--- src/rtl/pipeline_ctrl_pkg.sv ---
// Shared encodings and widths for the pipeline stall/flush sequencer.
// Imported by the top-level controller and by the load-use comparator.
package pipe_ctrl_pkg;

    typedef enum logic [1:0] {
        RUN      = 2'd0,
        MEM_WAIT = 2'd1,
        ERR      = 2'd2
    } state_t;

    localparam logic [4:0] REG_X0     = 5'd0;
    localparam int         WAIT_CNT_W = 8;

endpackage

--- src/rtl/pipeline_ctrl_hazard_detect.sv ---
// Load-use comparator: flags an ID operand that depends on a load still in EX.
// Writes to x0 never create a dependency.
module hazard_detect
    import pipe_ctrl_pkg::*;
(
    input  logic [4:0] id_rs1,
    input  logic [4:0] id_rs2,
    input  logic       id_use_rs1,
    input  logic       id_use_rs2,
    input  logic [4:0] ex_rd,
    input  logic       ex_is_load,
    output logic       load_use
);

    logic w_rs1_hit;
    logic w_rs2_hit;

    assign w_rs1_hit = id_use_rs1 && (id_rs1 == ex_rd);
    assign w_rs2_hit = id_use_rs2 && (id_rs2 == ex_rd);
    assign load_use  = ex_is_load && (ex_rd != REG_X0) && (w_rs1_hit || w_rs2_hit);

endmodule

--- src/rtl/pipeline_ctrl.sv ---
// Stall/flush sequencer for the 5-stage pipeline: memory wait > branch > load-use.
// Controls are combinational from state and inputs; a memory timeout parks the block in ERR.
//
// state    | meaning
// RUN      | normal flow; branch and load-use hazards resolved here
// MEM_WAIT | data memory outstanding; pipeline frozen, WB bubbled
// ERR      | memory timed out; everything frozen until reset
module pipeline_ctrl
    import pipe_ctrl_pkg::*;
#(
    parameter int MEM_TIMEOUT = 16,
    parameter int CNT_W       = 16
) (
    input  logic             clk,
    input  logic             reset,
    input  logic [4:0]       id_rs1,
    input  logic [4:0]       id_rs2,
    input  logic             id_use_rs1,
    input  logic             id_use_rs2,
    input  logic [4:0]       ex_rd,
    input  logic             ex_is_load,
    input  logic             ex_br_taken,
    input  logic             mem_req,
    input  logic             mem_ready,
    output logic             pc_en,
    output logic             if_id_en,
    output logic             if_id_flush,
    output logic             id_ex_en,
    output logic             id_ex_flush,
    output logic             ex_mem_en,
    output logic             mem_wb_flush,
    output logic             err,
    output logic [CNT_W-1:0] stall_cnt
);

    localparam logic [WAIT_CNT_W-1:0] TIMEOUT_V = WAIT_CNT_W'(MEM_TIMEOUT);

    state_t                r_state;
    state_t                w_state_nxt;
    logic [WAIT_CNT_W-1:0] r_wait_cnt;
    logic [WAIT_CNT_W-1:0] w_wait_cnt_nxt;
    logic                  r_err;
    logic                  w_err_nxt;
    logic [CNT_W-1:0]      r_stall_cnt;

    logic w_load_use;
    logic w_mem_stall;
    logic w_pc_en;
    logic w_if_id_en;
    logic w_if_id_flush;
    logic w_id_ex_en;
    logic w_id_ex_flush;
    logic w_ex_mem_en;
    logic w_mem_wb_flush;

    hazard_detect u_hazard_detect (
        .id_rs1     (id_rs1),
        .id_rs2     (id_rs2),
        .id_use_rs1 (id_use_rs1),
        .id_use_rs2 (id_use_rs2),
        .ex_rd      (ex_rd),
        .ex_is_load (ex_is_load),
        .load_use   (w_load_use)
    );

    assign w_mem_stall = ((r_state == RUN) && mem_req && !mem_ready) ||
                         ((r_state == MEM_WAIT) && !mem_ready);

    always_comb begin
        w_state_nxt    = r_state;
        w_wait_cnt_nxt = r_wait_cnt;
        w_err_nxt      = r_err;
        w_pc_en        = 1'b1;
        w_if_id_en     = 1'b1;
        w_if_id_flush  = 1'b0;
        w_id_ex_en     = 1'b1;
        w_id_ex_flush  = 1'b0;
        w_ex_mem_en    = 1'b1;
        w_mem_wb_flush = 1'b0;

        if (r_state == ERR) begin
            w_pc_en        = 1'b0;
            w_if_id_en     = 1'b0;
            w_id_ex_en     = 1'b0;
            w_ex_mem_en    = 1'b0;
            w_mem_wb_flush = 1'b1;
        end else if (w_mem_stall) begin
            // WB is bubbled so the frozen MEM instruction does not retire twice.
            w_pc_en        = 1'b0;
            w_if_id_en     = 1'b0;
            w_id_ex_en     = 1'b0;
            w_ex_mem_en    = 1'b0;
            w_mem_wb_flush = 1'b1;
            if (r_state == RUN) begin
                w_state_nxt    = MEM_WAIT;
                w_wait_cnt_nxt = WAIT_CNT_W'(1);
            end else if (r_wait_cnt == TIMEOUT_V) begin
                w_state_nxt = ERR;
                w_err_nxt   = 1'b1;
            end else begin
                w_wait_cnt_nxt = r_wait_cnt + WAIT_CNT_W'(1);
            end
        end else begin
            if (r_state == MEM_WAIT) begin
                w_state_nxt    = RUN;
                w_wait_cnt_nxt = '0;
            end
            // A taken branch makes ID wrong-path, so its load-use hazard is moot.
            if (ex_br_taken) begin
                w_if_id_flush = 1'b1;
                w_id_ex_flush = 1'b1;
            end else if (w_load_use) begin
                w_pc_en       = 1'b0;
                w_if_id_en    = 1'b0;
                w_id_ex_flush = 1'b1;
            end
        end

        if (reset) begin
            w_pc_en        = 1'b0;
            w_if_id_en     = 1'b0;
            w_if_id_flush  = 1'b0;
            w_id_ex_en     = 1'b0;
            w_id_ex_flush  = 1'b0;
            w_ex_mem_en    = 1'b0;
            w_mem_wb_flush = 1'b0;
        end
    end

    always_ff @(posedge clk) begin
        if (reset) begin
            r_state     <= RUN;
            r_wait_cnt  <= '0;
            r_err       <= 1'b0;
            r_stall_cnt <= '0;
        end else begin
            r_state    <= w_state_nxt;
            r_wait_cnt <= w_wait_cnt_nxt;
            r_err      <= w_err_nxt;
            if (!w_pc_en && (r_stall_cnt != '1)) begin
                r_stall_cnt <= r_stall_cnt + CNT_W'(1);
            end
        end
    end

    assign pc_en        = w_pc_en;
    assign if_id_en     = w_if_id_en;
    assign if_id_flush  = w_if_id_flush;
    assign id_ex_en     = w_id_ex_en;
    assign id_ex_flush  = w_id_ex_flush;
    assign ex_mem_en    = w_ex_mem_en;
    assign mem_wb_flush = w_mem_wb_flush;
    assign err          = r_err;
    assign stall_cnt    = r_stall_cnt;

endmodule

--- config.mk ---
export PLATFORM = asap7
export DESIGN_NAME = pipeline_ctrl
export DESIGN_NICKNAME = d
export VERILOG_FILES = /design/src/rtl/pipeline_ctrl_pkg.sv /design/src/rtl/pipeline_ctrl_hazard_detect.sv /design/src/rtl/pipeline_ctrl.sv
export SDC_FILE = /design/constraint.sdc
export NUM_CORES = 1
export LEC_CHECK = 0
export BUFFER_PORTS_ARGS = -buffer_cell BUFx2_ASAP7_75t_R
export CORE_UTILIZATION = 47
export CORNER = TC
export CTS_BUF_LIST = BUFx8_ASAP7_75t_R
export DETAILED_ROUTE_END_ITERATION = 10
export GPL_TIMING_DRIVEN = 1
export PLACE_DENSITY = 0.72
export SETUP_SLACK_MARGIN = 30.0
export SYNTH_ARGS = -nofsm -noshare
export SYNTH_HDL_FRONTEND = slang
export SYNTH_HIERARCHICAL = 1
export SYNTH_MINIMUM_KEEP_SIZE = 0
export SYNTH_SLANG_ARGS = --single-unit
--- constraint.sdc ---
# times in ps, capacitances in fF
create_clock -name clk -period 620 [get_ports clk]
set_input_delay 186 -clock clk [delete_from_list [all_inputs] [get_ports clk]]
set_output_delay 186 -clock clk [all_outputs]
set_load 1 [all_outputs]
==> results.txt, run 1 <==
Post-synth ARST share - 0
clk slew on worst S/H paths - 18 ps
worst hold start - stall_cnt[15]
drt pass-1 iters - 2
Die W - 9.24 um
Layout area overhead - 22.9%
worst r2r dst - stall_cnt[2]
Root Buffer - BUFx8
crit path time final - 583 ps
cell area after synthesis - 24.7 um^2
maximum VDD drop - 970 uV
total CTS buffers - 3
Slew Limit Headroom - 0.800
M2 WL - 178 um
CP endpoint kind - output pin
WL final - 460 um
WL M4 - 49 um
Synth Flop Type - DFFHQNx1
clock sink count - 27
Placeable Area - 50.4 um^2
max_cap viols - 0
Seq/Total Area, Yosys - 0.319
Max Clock Skew - 2.18 ps
multi-input logic area - 15.2 um^2
Reg2Reg Setup Slack - 320 ps
post-route insts no fill - 302
RSZ-0062 raised after global routing - false
final hold slack - 60.5 ps
maximum clock insertion buffer count - 2
port bufs - 46
synth top area cells - DFFHQNx1, XNOR2x2, AND3x1
register area - 7.87 um^2
Crit Path Max Fanout - 3
GPL Wtd Cong - 0.519
slowest CP cell - OA211x2
cell count after synthesis - 200
Worst-Skew Late Latency - 47 ps
DR DRC count - 0
Crit path arrival time - 397 ps
row count - 26
Iter 0 DRT Violations - 14
Placed Cells - 295
total track usage - 0.0682
CTS tree - done
fin. max-slew vios - 0
CP max stage delay - 36 ps
Final Hold Viols - 0
hold path depth - 1
top-area cell type share of the netlist area - 0.319
biggest area consumer among synthesized cells - DFFHQNx1
WS Path Type - input port to output pin
power per cell area - 3480 mW/mm^2
layout net count - 274
final setup violating endpoints - 0
min-delay worst type - register to register
IO Count - 47
die area - 85.4 um^2
Synth Area per Inst - 0.123 um^2
GRT overflow - 0
Via Count - 1932
worst setup margin - 37.5 ps
M3 routed WL - 210 um
Slew @ Worst Pin - 64.1 ps
Setup TNS Final - 0 ps
period utilisation layout - 0.940
WP data required - 434 ps
first-pass GRT wire length - 760 um
yosys warns - 33
Placement Setup Slack - 19.8 ps
Worst Hold End - stall_cnt[15]
count of cell types in the netlist - 32
routed vias/inst - 6.40
Startpoint Class - input port
vias in the first global route - 1817
#FFs+latches synth - 27
most frequent cell on the critical path - BUFx3
largest net degree at the start of global routing - 19
WL/cell - 1.52 um
post-route ant nets - 0
dpl hpwl - 365 um
status - complete, no violations
leakage power - 27.1 nW
Max H-tree Level - 1
Max Freq - 1720 MHz
critical path, cell by cell - BUFx3 > XNOR2x2 > AND4x1 > AND3x1 > OA211x2 > AND2x4 > OR3x1 > INVx2 > BUFx3
cell depth of the worst flop-to-flop path - 8
Die Y - 9.24 um
post-synthesis net count - 223
initial cell density of the core - 0.489
Crit Reg-Reg Startpoint - r_state[0]
share of layout cells above drive strength 1 - 0.408
fillers - 288
hold_buf cts - 0
Diodes inserted - 0
kinds of logic after synthesis:
kind of cell / after synthesis / synth area share
and+or+nand+nor: 81 / 0.310
AOI/OAI and AO/OA: 46 / 0.225
buffers and inverters: 34 / 0.0674
DFF: 27 / 0.319
xor gates and xnor gates: 12 / 0.0781
sequential cells by signal, summed over array words and instances (netlist names):
signal	cells
r_wait_cnt	8
err	1
stall_cnt	16
r_state	2
power by group:
part | total, W | switching, W | internal, W
clock network | 0.0000333 | 0.0000164 | 0.0000169
registers | 0.0000536 | 0.00000111 | 0.0000525
logic | 0.0000184 | 0.00000814 | 0.0000103
critical path, delay by kind of cell:
family / cells / cell delay, ps
AND/OR/NAND/NOR: 4 / 91
buffers and inverters: 3 / 48
AO/OA/AOI/OAI: 1 / 36
XOR/XNOR: 1 / 34
cell usage after synthesis (2+ instances only):
cell and n:
AND2x2 7, AND3x1 18, AND4x1 6, AND5x1 5, AO211x2 2, AO21x1 16, AOI211x1 2, AOI21x1 2
BUFx2 4, DFFHQNx1 27, INVx1 28, NAND2x1 7, NOR2x1 10, OA211x2 5, OA21x2 9, OA31x2 3
OAI21x1 3, OR2x2 4, OR3x1 13, OR4x1 5, OR5x1 2, OR5x2 2, XNOR2x2 11
worst max path at each step:
stage | startpoint | endpoint | slack (ps) | cells after the start
5_1_grt | ex_rd[4] | pc_en | 31 | 9
6_report | ex_rd[4] | pc_en | 37 | 9
4_1_cts | ex_rd[4] | pc_en | 30 | 9
3_3_place_gp | ex_rd[3] | if_id_en | 20 | 9
3_5_place_dp | ex_rd[4] | pc_en | 20 | 9
2_1_floorplan | id_rs2[3] | pc_en | 37 | 8
per-stage QoR:
stage | utilization | area, um^2 | power [W]
global route | 0.601 | 30.3 | 0.000108
finish | 0.601 | 30.3 | 0.000105
CTS | 0.595 | 30.0 | 0.000105
floorplan | - | 24.7 | 0.0000679
global placement | 0.582 | 29.3 | 0.0000732
detailed placement | 0.582 | 29.3 | 0.0000733
area by class of cell:
| cell class | instances | share of cell area |
|---|---|---|
| flip-flops and latches | 27 | 0.260 |
| inverters | 29 | 0.0423 |
| clock buffers | 3 | 0.0173 |
| well taps | 52 | 0.0500 |
| repair buffers | 51 | 0.128 |
| clock inverters | 1 | 0.00144 |
| multi-input cells | 139 | 0.501 |
what timing repair did:
item	4_1_cts	5_1_grt
setup endpoints to repair	2	2
setup buffers	1	2
gates resized for setup	0	7
pin swaps	1	7
endpoints found under the hold margin	0	0
layout by cell type, fill, tap and decap left out:
cell type and n:
AND2x2 6, AND2x4 1, AND3x1 18, AND4x1 6
AND5x1 5, AO211x2 2, AO21x1 16, AO21x2 1
AO31x2 1, AO32x1 1, AOI211x1 2, AOI21x1 2
BUFx2 40, BUFx3 11, BUFx8 3, DFFHQNx1 27
INVx1 29, INVx2 1, NAND2x1 7, NAND3x1 1
NOR2x1 10, OA211x2 5, OA21x2 9, OA31x2 3
OAI21x1 3, OAI22x1 1, OR2x2 4, OR3x1 13
OR4x1 5, OR4x2 1, OR5x1 2, OR5x2 2
XNOR2x2 11, XOR2x2 1
per-layer routing:
layer  GRT usage  part of all wire
M7             0                 0
M6             0                 0
M5        0.0296             0.046
M4        0.0378              0.11
M3         0.124              0.46
M2         0.145              0.39
No activity file was read; power rests on OpenSTA's default activity.
==> run 2, diff against run 1 <==
--- a/config.mk
+++ b/config.mk
@@ -6,12 +6,14 @@
 export NUM_CORES = 1
 export LEC_CHECK = 0
 export BUFFER_PORTS_ARGS = -buffer_cell BUFx2_ASAP7_75t_R
+export CORE_MARGIN = 1
 export CORE_UTILIZATION = 47
 export CORNER = TC
 export CTS_BUF_LIST = BUFx8_ASAP7_75t_R
 export DETAILED_ROUTE_END_ITERATION = 10
 export GPL_TIMING_DRIVEN = 1
 export PLACE_DENSITY = 0.72
+export RECOVER_POWER = 100
 export SETUP_SLACK_MARGIN = 30.0
 export SYNTH_ARGS = -nofsm -noshare
 export SYNTH_HDL_FRONTEND = slang
==> results.txt, run 2 (synthesis results as in run 1) <==
logic gate share of total power - 0.171 (was 0.175)
final setup violating endpoints - 0 (unchanged)
IO Count - 47 (unchanged)
Crit Reg-Reg Startpoint - r_state[0] (unchanged)
Max Clock Skew - 2.18 ps (about the same)
slowest CP cell - XNOR2x2 (was OA211x2)
port bufs - 46 (unchanged)
Worst-Skew Late Latency - 47 ps (about the same)
maximum VDD drop - 970 uV (about the same)
delay-heaviest family, CP - simple AND/OR/NAND/NOR gates (unchanged)
M3 routed WL - 210 um (unchanged)
max_cap viols - 0 (unchanged)
status - complete, no violations (unchanged)
max reg flops - 16 (unchanged)
vias in the first global route - 1817 (unchanged)
Setup TNS Final - 0 ps (unchanged)
clk slew on worst S/H paths - 18 ps (about the same)
critical path, cell by cell - BUFx2 > XNOR2x2 > AND4x1 > AND3x1 > OA211x2 > AND2x2 > OR3x1 > INVx1 > BUFx2 (was BUFx3 > XNOR2x2 > AND4x1 > AND3x1 > OA211x2 > AND2x4 > OR3x1 > INVx2 > BUFx3)
GPL Wtd Cong - 0.519 (unchanged)
share of layout cells above drive strength 1 - 0.404 (was 0.408)
Layout area overhead - 22.1% (was 22.9%)
post-route ant nets - 0 (unchanged)
Slew @ Worst Pin - 64.1 ps (about the same)
Diodes inserted - 0 (unchanged)
CP endpoint kind - output pin (unchanged)
Root Buffer - BUFx8 (unchanged)
Crit path arrival time - 406 ps (was 397 ps)
commonest cells after routing, fill and taps aside - BUFx2, INVx1, DFFHQNx1 (unchanged)
layout net count - 274 (unchanged)
cell depth of the worst flop-to-flop path - 8 (unchanged)
initial cell density of the core - 0.489 (unchanged)
M2 WL - 180 um (was 178 um)
routed vias/inst - 6.38 (was 6.40)
Worst Hold End - stall_cnt[15] (unchanged)
WL/cell - 1.52 um (unchanged)
Reg2Reg Setup Slack - 311 ps (was 320 ps)
Seq pwr share - 0.511 (was 0.509)
Final Hold Viols - 0 (unchanged)
Crit path buffers/inverters - 3 (unchanged)
CTS tree - done (unchanged)
total track usage - 0.0682 (unchanged)
leakage power - 26.6 nW (was 27.1 nW)
min-delay worst type - register to register (unchanged)
period utilisation layout - 0.955 (was 0.940)
Placed Cells - 295 (unchanged)
fin. max-slew vios - 0 (unchanged)
dpl hpwl - 365 um (unchanged)
Max H-tree Level - 1 (unchanged)
Clock power frac - 0.318 (was 0.316)
crit path time final - 592 ps (was 583 ps)
WS Path Type - input port to output pin (unchanged)
row count - 26 (unchanged)
first-pass GRT wire length - 760 um (unchanged)
maximum clock insertion buffer count - 2 (unchanged)
worst r2r dst - stall_cnt[2] (unchanged)
Placeable Area - 50.4 um^2 (unchanged)
total CTS buffers - 3 (unchanged)
WL M4 - 48 um (was 49 um)
worst hold start - stall_cnt[15] (unchanged)
post-route insts no fill - 302 (unchanged)
Via Count - 1926 (was 1932)
RSZ-0062 raised after global routing - false (unchanged)
power per cell area - 3480 mW/mm^2 (about the same)
WP data required - 434 ps (about the same)
largest net degree at the start of global routing - 19 (unchanged)
total chip power - 0.000105 W (about the same)
Slew Limit Headroom - 0.800 (unchanged)
most frequent cell on the critical path - BUFx2 (was BUFx3)
CP max stage delay - 36 ps (about the same)
Internal - 0.0000793 W (was 0.0000796 W)
switch share - 0.244 (was 0.243)
Startpoint Class - input port (unchanged)
DR DRC count - 0 (unchanged)
WL final - 460 um (unchanged)
Die W - 9.24 um (unchanged)
drt pass-1 iters - 2 (unchanged)
commonest non-fill, non-tap cell in the layout - BUFx2 (unchanged)
die area - 85.4 um^2 (unchanged)
hold_buf cts - 0 (unchanged)
crit path from - ex_rd[4] (unchanged)
Net Switching - 0.0000255 W (was 0.0000256 W)
Max Freq - 1690 MHz (was 1720 MHz)
Crit Path Max Fanout - 3 (unchanged)
hold path depth - 1 (unchanged)
clock sink count - 27 (unchanged)
Iter 0 DRT Violations - 14 (unchanged)
Die Y - 9.24 um (unchanged)
GRT overflow - 0 (unchanged)
## run 2: cell types whose count changed in the layout (fill, tap and decap cells not counted)
cell    before  now
BUFx2       40   48
AND2x4       1    0
BUFx3       11    3
INVx2        1    0
AND2x2       6    7
INVx1       29   30
## run 2: area by class of cell
class / instances / area, um^2
clock buffers: 3 / 0.525
clock inverters: 1 / 0.0437
fillers: 293 / 20.3
inverters: 29 / 1.27
multi-input cells: 139 / 15.1
flip-flops and latches: 27 / 7.87
well taps: 52 / 1.52
repair buffers: 51 / 3.76
## run 2: what timing repair did
item                                    CTS  global route
endpoints found under the setup margin    2             2
pin swaps                                 1             7
resized for setup                         0             7
setup buffers                             1             2
## run 2: worst max-delay path by stage
stage | end | depth (start not counted)
6_report | if_id_en | 9
5_1_grt | pc_en | 9
4_1_cts | pc_en | 9
3_5_place_dp | pc_en | 9
3_3_place_gp | if_id_en | 9
2_1_floorplan | pc_en | 8
## run 2: power by group through the flow
| stage | Combinational (W) | Clock (W) | Sequential, W |
|---|---|---|---|
| 2_1_floorplan | 0.0000127 | 0 | 0.0000552 |
| 3_3_place_gp | 0.0000177 | 0 | 0.0000555 |
| 3_5_place_dp | 0.0000178 | 0 | 0.0000555 |
| 4_1_cts | 0.0000180 | 0.0000333 | 0.0000536 |
| 5_1_grt | 0.0000189 | 0.0000351 | 0.0000536 |
| 6_report | 0.0000180 | 0.0000333 | 0.0000536 |
## run 2: metrics by stage
step	hold slack, ps	instance area, um^2	worst slack [ps]	util
after floorplan	58.1	24.7	36.6	-
after global placement	60.6	29.3	20.4	0.582
after detailed placement	61.1	29.3	19.8	0.582
after CTS	60.9	30.0	30.2	0.595
after global routing	63.4	30.1	20.5	0.597
final	60.5	30.1	27.7	0.597
## run 2: routing by layer
| metal | vias up | part of all wire | global-route usage |
|---|---|---|---|
| M7 | - | 0 | 0 |
| M6 | 0 | 0 | 0 |
| M5 | 0 | 0.046 | 0.0296 |
| M4 | 24 | 0.10 | 0.0378 |
| M3 | 98 | 0.46 | 0.124 |
| M2 | 994 | 0.39 | 0.145 |
| M1 | 810 | - | - |
==> run 3, diff against run 2 <==
--- a/config.mk
+++ b/config.mk
@@ -6,6 +6,7 @@
 export NUM_CORES = 1
 export LEC_CHECK = 0
 export BUFFER_PORTS_ARGS = -buffer_cell BUFx2_ASAP7_75t_R
+export CORE_ASPECT_RATIO = 0.6
 export CORE_MARGIN = 1
 export CORE_UTILIZATION = 47
 export CORNER = TC
==> results.txt, run 3 (synthesis results as in run 1) <==
clk slew on worst S/H paths - 19 ps (was 18 ps)
GRT overflow - 0 (unchanged)
port bufs - 46 (unchanged)
row count - 20 (was 26)
RSZ-0062 raised after global routing - false (unchanged)
routed vias/inst - 6.84 (was 6.38)
WL/cell - 1.68 um (was 1.52 um)
max_cap viols - 0 (unchanged)
Placed Area - 29.1 um^2 (was 29.3 um^2)
largest net degree at the start of global routing - 19 (unchanged)
Net Switching - 0.0000266 W (was 0.0000255 W)
final setup violating endpoints - 0 (unchanged)
Slew @ Worst Pin - 66.9 ps (was 64.1 ps)
maximum clock insertion buffer count - 2 (unchanged)
WL final - 489 um (was 460 um)
Max Clock Skew - 2.26 ps (was 2.18 ps)
WS Path Type - input port to output pin (unchanged)
max reg flops - 16 (unchanged)
Diodes inserted - 0 (unchanged)
dpl hpwl - 390 um (was 365 um)
drt pass-1 iters - 3 (was 2)
Seq pwr share - 0.504 (was 0.511)
min-delay worst type - register to register (unchanged)
hold_buf cts - 0 (unchanged)
Crit path arrival time - 403 ps (was 406 ps)
Final Hold Viols - 0 (unchanged)
Die Y - 7.61 um (was 9.24 um)
initial cell density of the core - 0.492 (was 0.489)
DR DRC count - 0 (unchanged)
Layout area overhead - 21.1% (was 22.1%)
Via Count - 1991 (was 1926)
Finished Cell Area - 29.8 um^2 (was 30.1 um^2)
Slew Limit Headroom - 0.791 (was 0.800)
maximum VDD drop - 1680 uV (was 970 uV)
Setup TNS Final - 0 ps (unchanged)
commonest cells after routing, fill and taps aside - BUFx2, INVx1, DFFHQNx1 (unchanged)
commonest non-fill, non-tap cell in the layout - BUFx2 (unchanged)
Final Core Density - 0.595 (was 0.597)
power per cell area - 3560 mW/mm^2 (was 3480 mW/mm^2)
WP data required - 434 ps (about the same)
CP endpoint kind - output pin (unchanged)
Iter 0 DRT Violations - 54 (was 14)
share of layout cells above drive strength 1 - 0.410 (was 0.404)
Internal - 0.0000796 W (was 0.0000793 W)
period utilisation layout - 0.951 (was 0.955)
Root Buffer - BUFx8 (unchanged)
leakage power - 26.7 nW (was 26.6 nW)
fin. max-slew vios - 0 (unchanged)
switch share - 0.250 (was 0.244)
first-pass GRT wire length - 790 um (was 760 um)
crit path time final - 589 ps (was 592 ps)
Clock power frac - 0.325 (was 0.318)
logic gate share of total power - 0.171 (about the same)
IO Count - 47 (unchanged)
post-route ant nets - 0 (unchanged)
Die W - 11.4 um (was 9.24 um)
post-route insts no fill - 291 (was 302)
GPL Wtd Cong - 0.506 (was 0.519)
CTS tree - done (unchanged)
Max Freq - 1700 MHz (was 1690 MHz)
Startpoint Class - input port (unchanged)
Placed Cells - 284 (was 295)
status - complete, no violations (unchanged)
die area - 86.4 um^2 (was 85.4 um^2)
total track usage - 0.0702 (was 0.0682)
Crit Path Max Fanout - 3 (unchanged)
layout net count - 275 (was 274)
Placeable Area - 50.2 um^2 (was 50.4 um^2)
Worst-Skew Late Latency - 47 ps (about the same)
total CTS buffers - 3 (unchanged)
Max H-tree Level - 1 (unchanged)
vias in the first global route - 1784 (was 1817)
clock sink count - 27 (unchanged)
-- run 3: final timing paths --
path	from	to	slack, ps	cells after the start
min reg2reg	stall_cnt[15]	stall_cnt[15]	61	1
max reg2reg	r_state[0]	stall_cnt[13]	324	7
max	ex_rd[4]	if_id_en	31	9
min	stall_cnt[15]	stall_cnt[15]	61	1
-- run 3: power by group through the flow --
stage | clock network (W) | registers [W] | logic, W
3_5_place_dp | 0 | 0.0000555 | 0.0000181
4_1_cts | 0.0000351 | 0.0000535 | 0.0000183
6_report | 0.0000345 | 0.0000535 | 0.0000182
2_1_floorplan | 0 | 0.0000552 | 0.0000127
5_1_grt | 0.0000366 | 0.0000535 | 0.0000190
3_3_place_gp | 0 | 0.0000555 | 0.0000181
-- run 3: final cells by class --
cell class	instances	area, um^2
Timing Repair Buffer	52	3.81
Clock buffer	3	0.525
Clock inverter	1	0.0875
Sequential cell	27	7.87
Fill cell	286	20.3
Multi-Input combinational cell	139	15.1
Tap cell	40	1.17
Inverter	29	1.27
-- run 3: critical path: stages --
cell	delay (ps)
BUFx2	19
XNOR2x2	35
AND4x1	17
AND3x1	16
OA211x2	32
AND2x2	23
OR3x1	33
INVx1	18
BUFx2	23
-- run 3: timing repair --
item / 4_1_cts / 5_1_grt
setup endpoints to repair: 2 / 2
resized for setup: 1 / 3
setup buffers: 2 / 1
pin swaps: 3 / 3
cloned: 0 / 0
-- run 3: layer usage --
| layer | track usage | share of wire | routed length (um) | vias to the layer above |
|---|---|---|---|---|
| M1 | - | - | - | 812 |
| M2 | 0.185 | 0.43 | 212 | 1014 |
| M3 | 0.110 | 0.40 | 196 | 137 |
| M4 | 0.0327 | 0.12 | 59 | 28 |
| M5 | 0.0214 | 0.043 | 21 | 0 |
| M6 | 0 | 0 | 0 | 0 |
| M7 | 0 | 0 | 0 | - |
-- run 3: through the flow --
step | hold slack, ps | worst slack (ps) | power, W
floorplan | 58.1 | 36.6 | 0.0000679
global placement | 60.9 | 28.7 | 0.0000736
detailed placement | 61.1 | 24.1 | 0.0000736
CTS | 61.4 | 34.0 | 0.000107
global route | 65.0 | 24.7 | 0.000109
finish | 61.2 | 30.6 | 0.000106
